$ cat config.mk
export PLATFORM = asap7
export DESIGN_NAME = io_uart_peripheral_flat
export DESIGN_NICKNAME = d
export VERILOG_FILES = /design/src/rtl/io_uart_peripheral_if.sv /design/src/rtl/io_uart_peripheral.sv /design/src/flat_wrapper.sv
export SDC_FILE = /design/constraint.sdc
export NUM_CORES = 1
export LEC_CHECK = 0
export ABC_AREA = 1
export CAP_MARGIN = 20
export CORE_UTILIZATION = 35
export CORNER = BC
export DETAILED_ROUTE_END_ITERATION = 12
export DONT_BUFFER_PORTS = 1
export PLACE_DENSITY = 0.54
export SLEW_MARGIN = 20
export SYNTH_ARGS = -nofsm -noshare
export SYNTH_HDL_FRONTEND = slang
export SYNTH_SLANG_ARGS = --single-unit
$ cat constraint.sdc
# times in ps, capacitances in fF
create_clock -name CLK -period 247 [get_ports CLK]
set_input_delay 24.7 -clock CLK [delete_from_list [all_inputs] [get_ports CLK]]
set_output_delay 24.7 -clock CLK [all_outputs]
set_load 2 [all_outputs]
$ cat src/rtl/io_uart_peripheral_if.sv
// Processor data-bus view of the I/O page: address, store data, byte-lane
// write mask, read strobe, and the registered read data / I/O select that
// the SOC multiplexes against the memory read data.
interface io_uart_peripheral_if;
  logic [31:0] address;
  logic [31:0] writeData;
  logic [3:0]  writeMask;
  logic        read;
  logic [31:0] readData;
  logic        ioSelect;

  // Processor side drives the request and receives the registered response.
  modport master (
    output address, writeData, writeMask, read,
    input  readData, ioSelect
  );

  // Peripheral side decodes the request and returns the registered response.
  modport slave (
    input  address, writeData, writeMask, read,
    output readData, ioSelect
  );
endinterface

$ cat src/rtl/io_uart_peripheral.sv
// Memory-mapped I/O slave: LED output register, 8N1 UART transmitter and
// a status register, decoded on the I/O page (address[IO_BIT] = 1).
//
// Register map (address[3:2]):
//   0 LEDS    R/W, byte-lane writes
//   1 TXDATA  W (byte = writeData[7:0], needs writeMask[0]); reads 0
//   2 STATUS  R  {29'b0, overflow, full, busy}; a read clears overflow
//   3 reserved, reads 0, writes ignored
//
// Build option: define UART_FIFO_EN to replace the single TX holding
// register with a FIFO_DEPTH-entry circular FIFO (FIFO_DEPTH a power of
// two, at least 2).
module io_uart_peripheral #(
  parameter int unsigned CLKS_PER_BIT = 16,
  parameter int unsigned IO_BIT       = 22,
  parameter int unsigned FIFO_DEPTH   = 4
) (
  input  logic                 CLK,
  input  logic                 RESET,
  io_uart_peripheral_if.slave  bus,
  output logic [31:0]          LEDS,
  output logic                 txd
);

  typedef enum logic [1:0] {
    ST_IDLE,
    ST_START,
    ST_DATA,
    ST_STOP
  } tx_state_e;

  localparam logic [1:0]  REG_LEDS   = 2'd0;
  localparam logic [1:0]  REG_TXDATA = 2'd1;
  localparam logic [1:0]  REG_STATUS = 2'd2;
  localparam logic [15:0] BAUD_LAST  = 16'(CLKS_PER_BIT - 1);

  // ---------------------------------------------------------------------
  // Bus decode
  // ---------------------------------------------------------------------
  logic       sel;
  logic [1:0] reg_idx;
  logic       wr_en;
  logic       tx_wr;
  logic       status_rd;

  assign sel       = bus.address[IO_BIT];
  assign reg_idx   = bus.address[3:2];
  assign wr_en     = sel && (bus.writeMask != 4'b0000);
  assign tx_wr     = wr_en && (reg_idx == REG_TXDATA) && bus.writeMask[0];
  assign status_rd = bus.read && sel && (reg_idx == REG_STATUS);

  // Only the decoded address bits matter; the rest belong to the memory map.
  logic unused_inputs;
  assign unused_inputs = ^{bus.address, 32'(FIFO_DEPTH)};

  // ---------------------------------------------------------------------
  // TX queue: common handshake
  // ---------------------------------------------------------------------
  tx_state_e  state_q, state_d;
  logic       q_empty;
  logic       q_full;
  logic       q_pop;
  logic       q_push;
  logic [7:0] q_head;
  logic       ovf_set;

  // The FSM drains one byte per IDLE cycle; a pop frees a slot before the
  // same-cycle write is considered, so write-while-full-and-popping fits.
  assign q_pop   = (state_q == ST_IDLE) && !q_empty;
  assign q_push  = tx_wr && (!q_full || q_pop);
  assign ovf_set = tx_wr && q_full && !q_pop;

`ifdef UART_FIFO_EN
  localparam int unsigned AW = $clog2(FIFO_DEPTH);

  logic [AW:0] wr_ptr_q;
  logic [AW:0] rd_ptr_q;
  logic [7:0]  fifo_mem [FIFO_DEPTH];

  // Pointers carry an extra wrap bit so full and empty are distinguishable.
  assign q_empty = (wr_ptr_q == rd_ptr_q);
  assign q_full  = ((wr_ptr_q ^ rd_ptr_q) == {1'b1, {AW{1'b0}}});
  assign q_head  = fifo_mem[rd_ptr_q[AW-1:0]];

  // FIFO pointer advance on push/pop.
  always_ff @(posedge CLK or negedge RESET) begin
    if (!RESET) begin
      wr_ptr_q <= '0;
      rd_ptr_q <= '0;
    end else begin
      if (q_push) wr_ptr_q <= wr_ptr_q + 1'b1;
      if (q_pop)  rd_ptr_q <= rd_ptr_q + 1'b1;
    end
  end

  // FIFO storage write.
  // NOTE: storage is deliberately not reset; the pointers alone define which
  // entries are valid, and leaving the array unreset lets it map to RAM.
  always_ff @(posedge CLK) begin
    if (q_push) fifo_mem[wr_ptr_q[AW-1:0]] <= bus.writeData[7:0];
  end
`else
  logic       hold_valid_q;
  logic [7:0] hold_data_q;

  assign q_empty = !hold_valid_q;
  assign q_full  = hold_valid_q;
  assign q_head  = hold_data_q;

  // Single holding register: a push refills it even while it is being popped.
  always_ff @(posedge CLK or negedge RESET) begin
    if (!RESET) begin
      hold_valid_q <= 1'b0;
      hold_data_q  <= 8'h00;
    end else if (q_push) begin
      hold_valid_q <= 1'b1;
      hold_data_q  <= bus.writeData[7:0];
    end else if (q_pop) begin
      hold_valid_q <= 1'b0;
    end
  end
`endif

  // ---------------------------------------------------------------------
  // LED register and sticky overflow flag
  // ---------------------------------------------------------------------
  logic [31:0] leds_q;
  logic        ovf_q;

  // Byte-lane LED update.
  // NOTE: sequential state uses non-blocking assignments so every register
  // samples pre-edge values regardless of statement order.
  always_ff @(posedge CLK or negedge RESET) begin
    if (!RESET) begin
      leds_q <= '0;
    end else if (wr_en && (reg_idx == REG_LEDS)) begin
      for (int n = 0; n < 4; n++) begin
        if (bus.writeMask[n]) leds_q[8*n +: 8] <= bus.writeData[8*n +: 8];
      end
    end
  end

  // Overflow is sticky until a STATUS read; a same-cycle set takes priority.
  always_ff @(posedge CLK or negedge RESET) begin
    if (!RESET)         ovf_q <= 1'b0;
    else if (ovf_set)   ovf_q <= 1'b1;
    else if (status_rd) ovf_q <= 1'b0;
  end

  assign LEDS = leds_q;

  // ---------------------------------------------------------------------
  // Read path: one-cycle latency, matching program memory
  // ---------------------------------------------------------------------
  logic        busy;
  logic [31:0] rd_val;
  logic [31:0] read_data_q;
  logic        io_select_q;

  assign busy = (state_q != ST_IDLE) || !q_empty;

  // Register-file read mux.
  // NOTE: every combinational output gets a default first so no path
  // through the case statement can infer a latch.
  always_comb begin
    rd_val = '0;
    case (reg_idx)
      REG_LEDS:   rd_val = leds_q;
      REG_STATUS: rd_val = {29'b0, ovf_q, q_full, busy};
      default:    rd_val = '0;
    endcase
  end

  // Capture read data and the I/O select on a read strobe; hold otherwise.
  always_ff @(posedge CLK or negedge RESET) begin
    if (!RESET) begin
      read_data_q <= '0;
      io_select_q <= 1'b0;
    end else if (bus.read) begin
      read_data_q <= sel ? rd_val : '0;
      io_select_q <= sel;
    end
  end

  assign bus.readData = read_data_q;
  assign bus.ioSelect = io_select_q;

  // ---------------------------------------------------------------------
  // UART transmitter (8N1)
  // ---------------------------------------------------------------------
  logic [15:0] baud_q, baud_d;
  logic [2:0]  bit_q, bit_d;
  logic [7:0]  shift_q, shift_d;
  logic        txd_q, txd_d;
  logic        baud_last;

  assign baud_last = (baud_q == BAUD_LAST);

  // Transmitter state, counters and registered serial output.
  always_ff @(posedge CLK or negedge RESET) begin
    if (!RESET) begin
      state_q <= ST_IDLE;
      baud_q  <= '0;
      bit_q   <= '0;
      shift_q <= '0;
      txd_q   <= 1'b1;
    end else begin
      state_q <= state_d;
      baud_q  <= baud_d;
      bit_q   <= bit_d;
      shift_q <= shift_d;
      txd_q   <= txd_d;
    end
  end

  // Next-state logic; txd_d is the level for the next bit cell so the
  // line changes exactly on the bit boundary.
  always_comb begin
    state_d = state_q;
    baud_d  = baud_q;
    bit_d   = bit_q;
    shift_d = shift_q;
    txd_d   = txd_q;
    case (state_q)
      ST_IDLE: begin
        txd_d  = 1'b1;
        baud_d = '0;
        bit_d  = '0;
        if (!q_empty) begin
          shift_d = q_head;
          txd_d   = 1'b0;
          state_d = ST_START;
        end
      end
      ST_START: begin
        if (baud_last) begin
          baud_d  = '0;
          txd_d   = shift_q[0];
          state_d = ST_DATA;
        end else begin
          baud_d = baud_q + 16'd1;
        end
      end
      ST_DATA: begin
        if (baud_last) begin
          baud_d = '0;
          if (bit_q == 3'd7) begin
            txd_d   = 1'b1;
            state_d = ST_STOP;
          end else begin
            bit_d   = bit_q + 3'd1;
            shift_d = shift_q >> 1;
            txd_d   = shift_q[1];
          end
        end else begin
          baud_d = baud_q + 16'd1;
        end
      end
      ST_STOP: begin
        if (baud_last) begin
          baud_d  = '0;
          state_d = ST_IDLE;
        end else begin
          baud_d = baud_q + 16'd1;
        end
      end
      default: begin
        state_d = ST_IDLE;
        txd_d   = 1'b1;
      end
    endcase
  end

  assign txd = txd_q;

endmodule

$ cat src/flat_wrapper.sv
// flat-port wrapper written by rule: the top's interface ports become plain ports
module io_uart_peripheral_flat 
#(
  parameter int unsigned CLKS_PER_BIT = 16,
  parameter int unsigned IO_BIT       = 22,
  parameter int unsigned FIFO_DEPTH   = 4
)
  (CLK, RESET, LEDS, txd, bus_address, bus_writeData, bus_writeMask, bus_read, bus_readData, bus_ioSelect);
  io_uart_peripheral_if bus_i ();
  input  logic CLK;
  input  logic RESET;
  output logic [31:0] LEDS;
  output logic txd;
  input wire logic [$bits(bus_i.address)-1:0] bus_address;
  input wire logic [$bits(bus_i.writeData)-1:0] bus_writeData;
  input wire logic [$bits(bus_i.writeMask)-1:0] bus_writeMask;
  input wire logic [$bits(bus_i.read)-1:0] bus_read;
  output wire logic [$bits(bus_i.readData)-1:0] bus_readData;
  output wire logic [$bits(bus_i.ioSelect)-1:0] bus_ioSelect;
  assign bus_i.address = bus_address;
  assign bus_i.writeData = bus_writeData;
  assign bus_i.writeMask = bus_writeMask;
  assign bus_i.read = bus_read;
  assign bus_readData = bus_i.readData;
  assign bus_ioSelect = bus_i.ioSelect;
  io_uart_peripheral #(.CLKS_PER_BIT(CLKS_PER_BIT), .IO_BIT(IO_BIT), .FIFO_DEPTH(FIFO_DEPTH)) u_core (.CLK(CLK), .RESET(RESET), .bus(bus_i), .LEDS(LEDS), .txd(txd));
endmodule
==> results of run 1 <==
-- layout by cell type (no fill, tap or decap), types with 4 or more instances in the layout --
cell	Yosys	routed
TIEHIx1	1	105
OAI21x1	8	8
BUFx4	0	9
BUFx3	4	4
INVx1	100	100
AOI21x1	19	19
NOR2x1	55	55
NAND2x1	30	30
AO22x1	29	29
NOR2x2	7	7
BUFx2	13	107
AND2x2	8	8
DFFASRHQNx1	105	105
AND3x1	50	50
AO21x1	55	55
-- path summary, 6_finish.rpt --
kind	to	depth (start not counted)	start
worst max-delay path	u_core.baud_q[4]	5	u_core.state_q[0]
worst min-delay path	u_core.LEDS[12]	4	bus_writeMask[1]
worst max register to register	u_core.baud_q[4]	5	u_core.state_q[0]
worst min register to register	u_core.bit_q[2]	1	u_core.bit_q[2]
max in group asynchronous	u_core.txd	4	RESET
min in group asynchronous	u_core.shift_q[3]	4	RESET
-- worst max-delay path, delay by kind of cell (launching register included) --
kind / cells / cell delay, ps
and+or+nand+nor: 2 / 49
buffers and inverters: 2 / 40
AOI/OAI and AO/OA: 1 / 27
DFF: 1 / 66
-- what timing repair did --
| action | in CTS | in global routing |
|---|---|---|
| setup endpoints to repair | 0 | 0 |
| setup buffers | 0 | 0 |
| hold buffers | 107 | 1 |
| hold endpoints to repair | 151 | 1 |
-- state kept, by name (all words and copies together), names as in the netlist --
name / cells
u_core.LEDS: 32
u_core.bus.readData: 32
u_core.baud_q: 16
u_core.hold_data_q: 8
u_core.shift_q: 8
u_core.bit_q: 3
u_core.state_q: 2
u_core.bus.ioSelect: 1
u_core.hold_valid_q: 1
u_core.ovf_q: 1
u_core.txd: 1
-- layer usage --
layer	up-vias	track usage [%]	wire length, µm
M1	1942	-	-
M2	2873	15.6	605
M3	277	13.6	735
M4	68	2.70	141
M5	0	2.01	53
M6	0	0	0
M7	-	0	0
-- area by class of cell --
class	instances	area [µm²]
sequential	105	39.8
inverter	103	4.56
fill	1022	117
clock inverter	7	1.87
clock buffer	9	0.919
tie	105	4.59
multi-input combinational	284	28.4
tap	106	3.09
timing repair buffer	112	8.33
-- cell families after synthesis --
| logic type | count (synthesis) | share of synthesized area (%) |
|---|---|---|
| compound gates | 118 | 16.9 |
| buf+inv | 125 | 8.81 |
| other cells | 1 | 0.0584 |
| flops | 105 | 53.2 |
| simple gates | 165 | 20.9 |
| xor+xnor | 1 | 0.214 |
-- power groups by stage --
stage	logic, µW	clock network (µW)	registers, µW
detailed placement	377	0	640
CTS	450	390	626
global route	475	408	631
global placement	373	0	641
finish	448	385	626
floorplan	359	0	631
-- per-stage QoR --
step	utilization (%)	cells	total power, µW	instance area (µm²)
after detailed placement	38.7	707	1020	80.8
after CTS	43.9	830	1470	91.5
after floorplan	-	619	990	79.4
after global routing	43.9	831	1510	91.6
after global placement	38.7	707	1010	80.8
final	43.9	831	1460	91.6
==> results.tsv, run 1 <==
metric	value	unit
status	completed	
crit_chain	AND2x4 -> INVx2 -> OAI21x1 -> INVx1 -> AND3x1	
clk_path_buf_depth	2	
worst_setup_path_end_kind	flop	
clk_latency	51	ps
worst_pin_slew	280	ps
pin_count	137	
start_kind	flop	
row_count	53	
p_sw	582	µW
required	284	ps
drc_errors	0	
synth_top_cells_by_area	DFFASRHQNx1, AO21x1, NOR2x1	
routed_wl	1540	µm
syn_inst	515	
internal-power	876	µW
postRouteAntennaNets	0	
slew_viol_final	0	
layout_min_cycle_time	200	ps
cap_violations	0	
cts_made_buffers	9	
peakVddDrop	4.40	mV
p_comb_share	30.7	%
grt_usage	6.91	%
yosysSeqAreaShare	53.2	%
avgViaCountPerCell	6.21	
synthArstFlopShare	100	%
h-tree-depth	3	
slowest_delay	66	ps
synth_top_area_share	53.2	%
drtPass1Iterations	3	
slowest_stage	DFFASRHQNx1	
setup_tns	0	ps
fin_nets	791	
antenna_cells	0	
wire_per_inst	1.85	µm
avgSynthCellArea	0.145	µm²
cts_tree	done	
synth_area_leader_cell	DFFASRHQNx1	
worst_ep_arrival_time	236	ps
hold_viol	0	
swShare	39.9	%
rsz0062_at_grt	no	
die_w	16.6	µm
dp_hpwl	1070	µm
grt_first_pass_wirelength	2520	µm
yosysMostFrequentCell	DFFASRHQNx1	
die_area	276	µm²
p_leak	0.0384	µW
root_buffer	BUFx4	
cts_sinks	105	
p_seq_share	42.9	%
netlist_area	74.8	µm²
fmax	5000	MHz
p_per_area	15900	nW/µm²
hp-class	input port to flop	
clkTransAtPathRegs	27	ps
critical_path_class	flop to flop	
period_share	80.9	%
synthDistinctLibCells	29	
routed-via-count	5160	
yosys_warnings	1	
die_y	16.6	µm
coreArea	209	µm²
port_buffers	0	
ys_ff_latch	105	
grt_max_degree	105	
report.final.setup_viol	0	
hold_slack	3.86	ps
place.gp.congestion	0.559	
yosys-top-cells-count	DFFASRHQNx1, INVx1, AO21x1, NOR2x1, AND3x1	
worst_slack	47.2	ps
ys.flop_type	DFFASRHQNx1	
area_growth	22.3	%
relSlewSlack	12.5	%
drt_iter0_drc	126	
skew	4.66	ps
initial_core_util	35.9	%
cp_max_fo	14	
overflow	0	
grt_pass1_vias	4956	
clkPwrFrac	26.4	%
drive_gt1_share	21.9	%
dp_slack	51.4	ps
reg2reg_setup_slack	47	ps
(Power assumes the default switching activity.)
==> run 2: changes to the inputs <==
==> constraint.sdc (replaced) <==
# times in ps, capacitances in fF
create_clock -name CLK -period 200 [get_ports CLK]
set_input_delay 20 -clock CLK [delete_from_list [all_inputs] [get_ports CLK]]
set_output_delay 20 -clock CLK [all_outputs]
set_load 2 [all_outputs]
==> run 2 against run 1 <==
Compared with the run above:
- sequential share of layout area shrank 0.37 points
- die area is the same
- clock power grew 10%
- final cell count grew 2.6%
- sequential power grew 23%
- worst hold slack lost 2.2 ps
- non-clock buffer count grew 22
- worst setup slack lost 33 ps
- cell area grew 0.86%
- combinational power grew 28%
- critical path depth grew 2
- critical path type unchanged
- critical endpoint is now u_core.baud_q[14]
- highest routed layer unchanged
==> results.tsv, run 2 (same netlist as run 1, synthesis figures left out) <==
metric	value	unit	change
hp-class	input port to async pin		
place.gp.congestion	0.560		+0.21%
power.total	1770	µW	+21%
peakVddDrop	5.26	mV	+20%
rsz0062_at_grt	no		
die_y	16.6	µm	unchanged
row_count	53		unchanged
drive_gt1_share	24.2	%	+2.3 points
wire_per_inst	1.83	µm	-1.1%
area_growth	23.4	%	
period_share	92.8	%	+12 points
start_kind	flop		
fillers	1065		+4.2%
die_area	276	µm²	unchanged
relSlewSlack	44.4	%	+32 points
root_buffer	BUFx4		
worst_ep_arrival_time	223	ps	-14 ps
layout_min_cycle_time	186	ps	-14.2 ps
overflow	0		unchanged
slowest_stage	DFFASRHQNx1		
status	completed		
cts_tree	done		
routed_wl	1560	µm	+1.5%
fmax	5390	MHz	+7.7%
p_per_area	19100	nW/µm²	+20%
layout_commonest_cell	BUFx2		
crit_buf_inv	0		-2
slew_viol_final	0		unchanged
grt_pass1_vias	4928		-0.56%
routed-via-count	5261		+2.0%
postRouteAntennaNets	0		unchanged
required	237	ps	-46 ps
cts_sinks	105		unchanged
report.final.setup_viol	0		unchanged
grt_usage	6.93	%	+0.023 points
h-tree-depth	3		unchanged
die_w	16.6	µm	unchanged
coreArea	209	µm²	unchanged
cap_violations	0		unchanged
critical_path_class	flop to flop		
drc_errors	0		unchanged
crit_chain	NOR2x2 -> NAND2x2 -> NOR2x2 -> NAND2x2 -> NOR2x2 -> NAND2x2 -> AND3x2		
p_leak	0.0400	µW	+4.2%
setup_tns	0	ps	unchanged
final_cell_mix	BUFx2, DFFASRHQNx1, TIEHIx1		
cts_hold_buf	115		+7.5%
cts_made_buffers	9		unchanged
drtPass1Iterations	3		unchanged
avgViaCountPerCell	6.17		-0.67%
critPathTopFamily	simple AND/OR/NAND/NOR gates		
antenna_cells	0		unchanged
slowest_delay	55	ps	-11 ps
clkTransAtPathRegs	23	ps	-4 ps
skew	4.02	ps	-0.634 ps
drt_iter0_drc	132		+4.8%
port_buffers	0		unchanged
clk_path_buf_depth	2		unchanged
worst_pin_slew	178	ps	-102 ps
worst_setup_path_end_kind	flop		
pin_count	137		unchanged
grt_max_degree	80		-24%
initial_core_util	35.9	%	unchanged
dp_hpwl	1080	µm	+1.4%
grt_first_pass_wirelength	2510	µm	-0.36%
cts_setup_buffers	0		unchanged
cp_max_fo	7		-7
clk_latency	51	ps	about the same
fin_nets	813		+2.8%
hold_viol	0		unchanged
run 2: cell count changes in the layout (fill, tap and decap cells not counted):
cell | before | now
INVx3 | 1 | 5
BUFx6f | 0 | 1
BUFx3 | 4 | 13
BUFx2 | 107 | 119
CKINVDCx6p67 | 2 | 1
CKINVDCx8 | 2 | 0
CKINVDCx5p33 | 1 | 0
run 2: metrics by stage:
step	utilization, %	cells	setup slack [ps]	hold WS [ps]	area [µm²]
after global routing	44.3	853	7.66	1.63	92.3
after global placement	39.2	717	20.3	11.0	81.7
final	44.3	853	14.4	1.67	92.3
after floorplan	-	619	18.8	-5.79	79.4
after CTS	44.1	848	14.6	0.138	92.0
after detailed placement	39.2	717	19.4	11.5	81.7
run 2: area by class of cell:
cell class / instances / area, µm² / area share, %
Sequential cell: 105 / 39.8 / 43.1
Multi-Input combinational cell: 284 / 28.4 / 30.8
Timing Repair Buffer: 134 / 10.1 / 11.0
Tie cell: 105 / 4.59 / 4.97
Inverter: 103 / 4.56 / 4.94
Tap cell: 106 / 3.09 / 3.35
Clock buffer: 9 / 0.919 / 0.995
Clock inverter: 7 / 0.846 / 0.916
run 2: metal layers:
metal | GRT usage (%) | vias up | wire, µm
M1 | - | 1986 | -
M2 | 15.4 | 2915 | 592
M3 | 13.5 | 302 | 748
M4 | 3.08 | 58 | 163
M5 | 2.01 | 0 | 52
M6 | 0 | 0 | 0
M7 | 0 | - | 0
run 2: where the power goes:
part,total [µW],leakage (µW),switching (µW),internal [µW]
sequential,772,0.0113,55.7,716
combinational,572,0.0276,344,227
clock,424,0.00116,289,134
total,1770,0.0400,689,1080
run 2: final timing paths:
| path | depth (start not counted) | startpoint | end | slack (ps) |
|---|---|---|---|---|
| min reg2reg | 1 | u_core.bit_q[2] | u_core.bit_q[2] | 40 |
| max reg2reg | 7 | u_core.baud_q[0] | u_core.baud_q[14] | 14 |
| min in group CLK | 4 | bus_address[2] | u_core.ovf_q | 4 |
| max | 7 | u_core.baud_q[0] | u_core.baud_q[14] | 14 |
| min | 3 | RESET | u_core.shift_q[7] | 2 |
| max in group asynchronous | 4 | RESET | u_core.bus.readData[11] | 131 |
run 2: worst reg2reg max path, delay by kind of cell (launching register included):
kind / cells / stage delay, ps
flip-flops: 1 / 55
AND/OR/NAND/NOR: 7 / 117
==> run 3: changes to the inputs <==
--- a/config.mk
+++ b/config.mk
@@ -11,7 +11,8 @@
 export CORNER = BC
 export DETAILED_ROUTE_END_ITERATION = 12
 export DONT_BUFFER_PORTS = 1
-export PLACE_DENSITY = 0.54
+export HOLD_SLACK_MARGIN = 6.0
+export PLACE_DENSITY = 0.58
 export SLEW_MARGIN = 20
 export SYNTH_ARGS = -nofsm -noshare
 export SYNTH_HDL_FRONTEND = slang
==> run 3 against run 2 <==
Compared with the run above:
- fmax about the same
- critical path depth down 1
- highest routed layer unchanged
- sequential power about the same
- utilization up 0.83 points
- clock power up 9.2%
- routed wire length up 1.5%
- largest cell class unchanged
- clock skew down 0.43 ps
- register-to-register slack about the same
- global-route usage up 0.058 points
- critical endpoint is now u_core.baud_q[7]
==> results.tsv, run 3 (same netlist as run 1, synthesis figures left out) <==
metric	value	unit	change
status	completed		
area_growth	25.7	%	
power.total	1820	µW	+3.2%
die_y	16.6	µm	unchanged
p_leak	0.0417	µW	+4.1%
relSlewSlack	71.5	%	+27 points
root_buffer	BUFx4		
p_per_area	19400	nW/µm²	+1.3%
wire_per_inst	1.82	µm	-0.44%
rsz0062_at_grt	no		
period_share	92.8	%	about the same
fillers	1025		-3.8%
drt_iter0_drc	110		-17%
crit_chain	NOR2x2 -> NAND2x2 -> NOR2x2 -> AND3x1 -> INVx1 -> AND3x1		
skew	3.60	ps	-0.426 ps
routed-via-count	5353		+1.7%
worst_slack	14.3	ps	-0.0785 ps
antenna_cells	0		unchanged
grt_max_degree	70		-13%
postLayoutCoreUtil	45.1	%	+0.83 points
clkTransAtPathRegs	22	ps	about the same
swShare	36.5	%	-2.5 points
avgViaCountPerCell	6.15		-0.24%
required	236	ps	about the same
h-tree-depth	3		unchanged
die_area	276	µm²	unchanged
worst_setup_path_end_kind	flop		
dp_slack	19.9	ps	+0.423 ps
worst_ep_arrival_time	222	ps	about the same
worst_pin_slew	91.2	ps	-86.6 ps
drive_gt1_share	25.9	%	+1.7 points
grt_pass1_vias	5125		+4.0%
clk_path_buf_depth	2		unchanged
ff_latch_area	39.8	µm²	unchanged
postRouteAntennaNets	0		unchanged
layout_commonest_cell	BUFx2		
hp-class	input port to flop		
cts_made_buffers	9		unchanged
critical_path_class	flop to flop		
place.gp.congestion	0.564		+0.79%
p_comb_share	32.4	%	about the same
grt_usage	6.99	%	+0.058 points
row_count	53		unchanged
slowest_stage	DFFASRHQNx1		
p_seq_share	42.2	%	-1.5 points
grt_first_pass_wirelength	2520	µm	+0.48%
coreArea	209	µm²	unchanged
internal-power	1160	µW	+7.4%
slowest_delay	55	ps	about the same
p_sw	667	µW	-3.3%
overflow	0		unchanged
initial_core_util	35.9	%	unchanged
hold_viol	0		unchanged
dp_hpwl	1090	µm	+0.93%
multi_input_area	28.4	µm²	unchanged
port_buffers	0		unchanged
final_cell_mix	BUFx2, DFFASRHQNx1, TIEHIx1		
setup_tns	0	ps	unchanged
cap_violations	0		unchanged
clk_latency	49	ps	about the same
pin_count	137		unchanged
report.final.setup_viol	0		unchanged
start_kind	flop		
clkPwrFrac	25.4	%	+1.4 points
peakVddDrop	5.61	mV	+6.6%
drc_errors	0		unchanged
cts_sinks	105		unchanged
drtPass1Iterations	4		+1
cp_max_fo	7		unchanged
routed_wl	1580	µm	+1.5%
layout_min_cycle_time	186	ps	+0.0785 ps
fmax	5390	MHz	about the same
cts_tree	done		
die_w	16.6	µm	unchanged
slew_viol_final	0		unchanged
fin_nets	830		+2.1%
run 3: cell count changes in the layout (fill, tap and decap cells not counted):
| cell | previous run | this run |
|---|---|---|
| BUFx2 | 119 | 135 |
| BUFx16f | 0 | 2 |
| BUFx8 | 1 | 3 |
| INVx3 | 5 | 3 |
| BUFx12 | 0 | 1 |
| BUFx3 | 13 | 14 |
| BUFx6f | 1 | 0 |
| CKINVDCx6p67 | 1 | 0 |
| INVx5 | 2 | 1 |
run 3: what timing repair did:
item                                    CTS  global route
setup buffers                             0             0
endpoints found under the setup margin    0             0
endpoints found under the hold margin   151             0
hold buffers                            135             0
run 3: final cells by class:
| type | count | share of cell area (%) |
|---|---|---|
| Inverter | 103 | 4.85 |
| Clock inverter | 3 | 0.263 |
| Tie cell | 105 | 4.88 |
| Tap cell | 106 | 3.29 |
| Sequential cell | 105 | 42.3 |
| Multi-Input combinational cell | 284 | 30.2 |
| Clock buffer | 13 | 1.67 |
| Timing Repair Buffer | 151 | 12.6 |
run 3: per-stage QoR:
| step | cell area, µm² | std cells | hold slack (ps) |
|---|---|---|---|
| 3_3_place_gp | 81.7 | 717 | 11.0 |
| 2_1_floorplan | 79.4 | 619 | -5.79 |
| 3_5_place_dp | 81.7 | 717 | 10.9 |
| 5_1_grt | 94.1 | 870 | 6.59 |
| 4_1_cts | 93.4 | 868 | 6.78 |
| 6_report | 94.1 | 870 | 7.11 |
run 3: worst max-delay path: cells and delay by family, from the launching register on:
family,cells,cell delay (ps)
buf+inv,1,16
flops,1,55
simple gates,5,99
run 3: final timing paths:
path	startpoint	endpoint	slack, ps	cells past startpoint
worst min register to register	u_core.bit_q[2]	u_core.bit_q[2]	40	1
max in group asynchronous	RESET	u_core.state_q[1]	82	7
worst min-delay path	bus_address[22]	u_core.bus.ioSelect	7	4
min in group asynchronous	RESET	u_core.txd	12	4
worst max-delay path	u_core.baud_q[0]	u_core.baud_q[7]	14	6
worst max register to register	u_core.baud_q[0]	u_core.baud_q[7]	14	6
run 3: layer usage:
metal  wire, µm  vias up  track usage (%)
M4          177       61             3.38
M6            0        0                0
M5           66        0             2.30
M2          590     2949             14.9
M7            0        -                0
M1            -     2020                -
M3          747      323             13.8
run 3: power groups by stage:
| stage | logic (µW) | registers [µW] | clock network [µW] |
|---|---|---|---|
| 2_1_floorplan | 443 | 780 | 0 |
| 3_3_place_gp | 469 | 789 | 0 |
| 3_5_place_dp | 475 | 789 | 0 |
| 5_1_grt | 622 | 777 | 492 |
| 6_report | 591 | 771 | 463 |
| 4_1_cts | 585 | 772 | 471 |
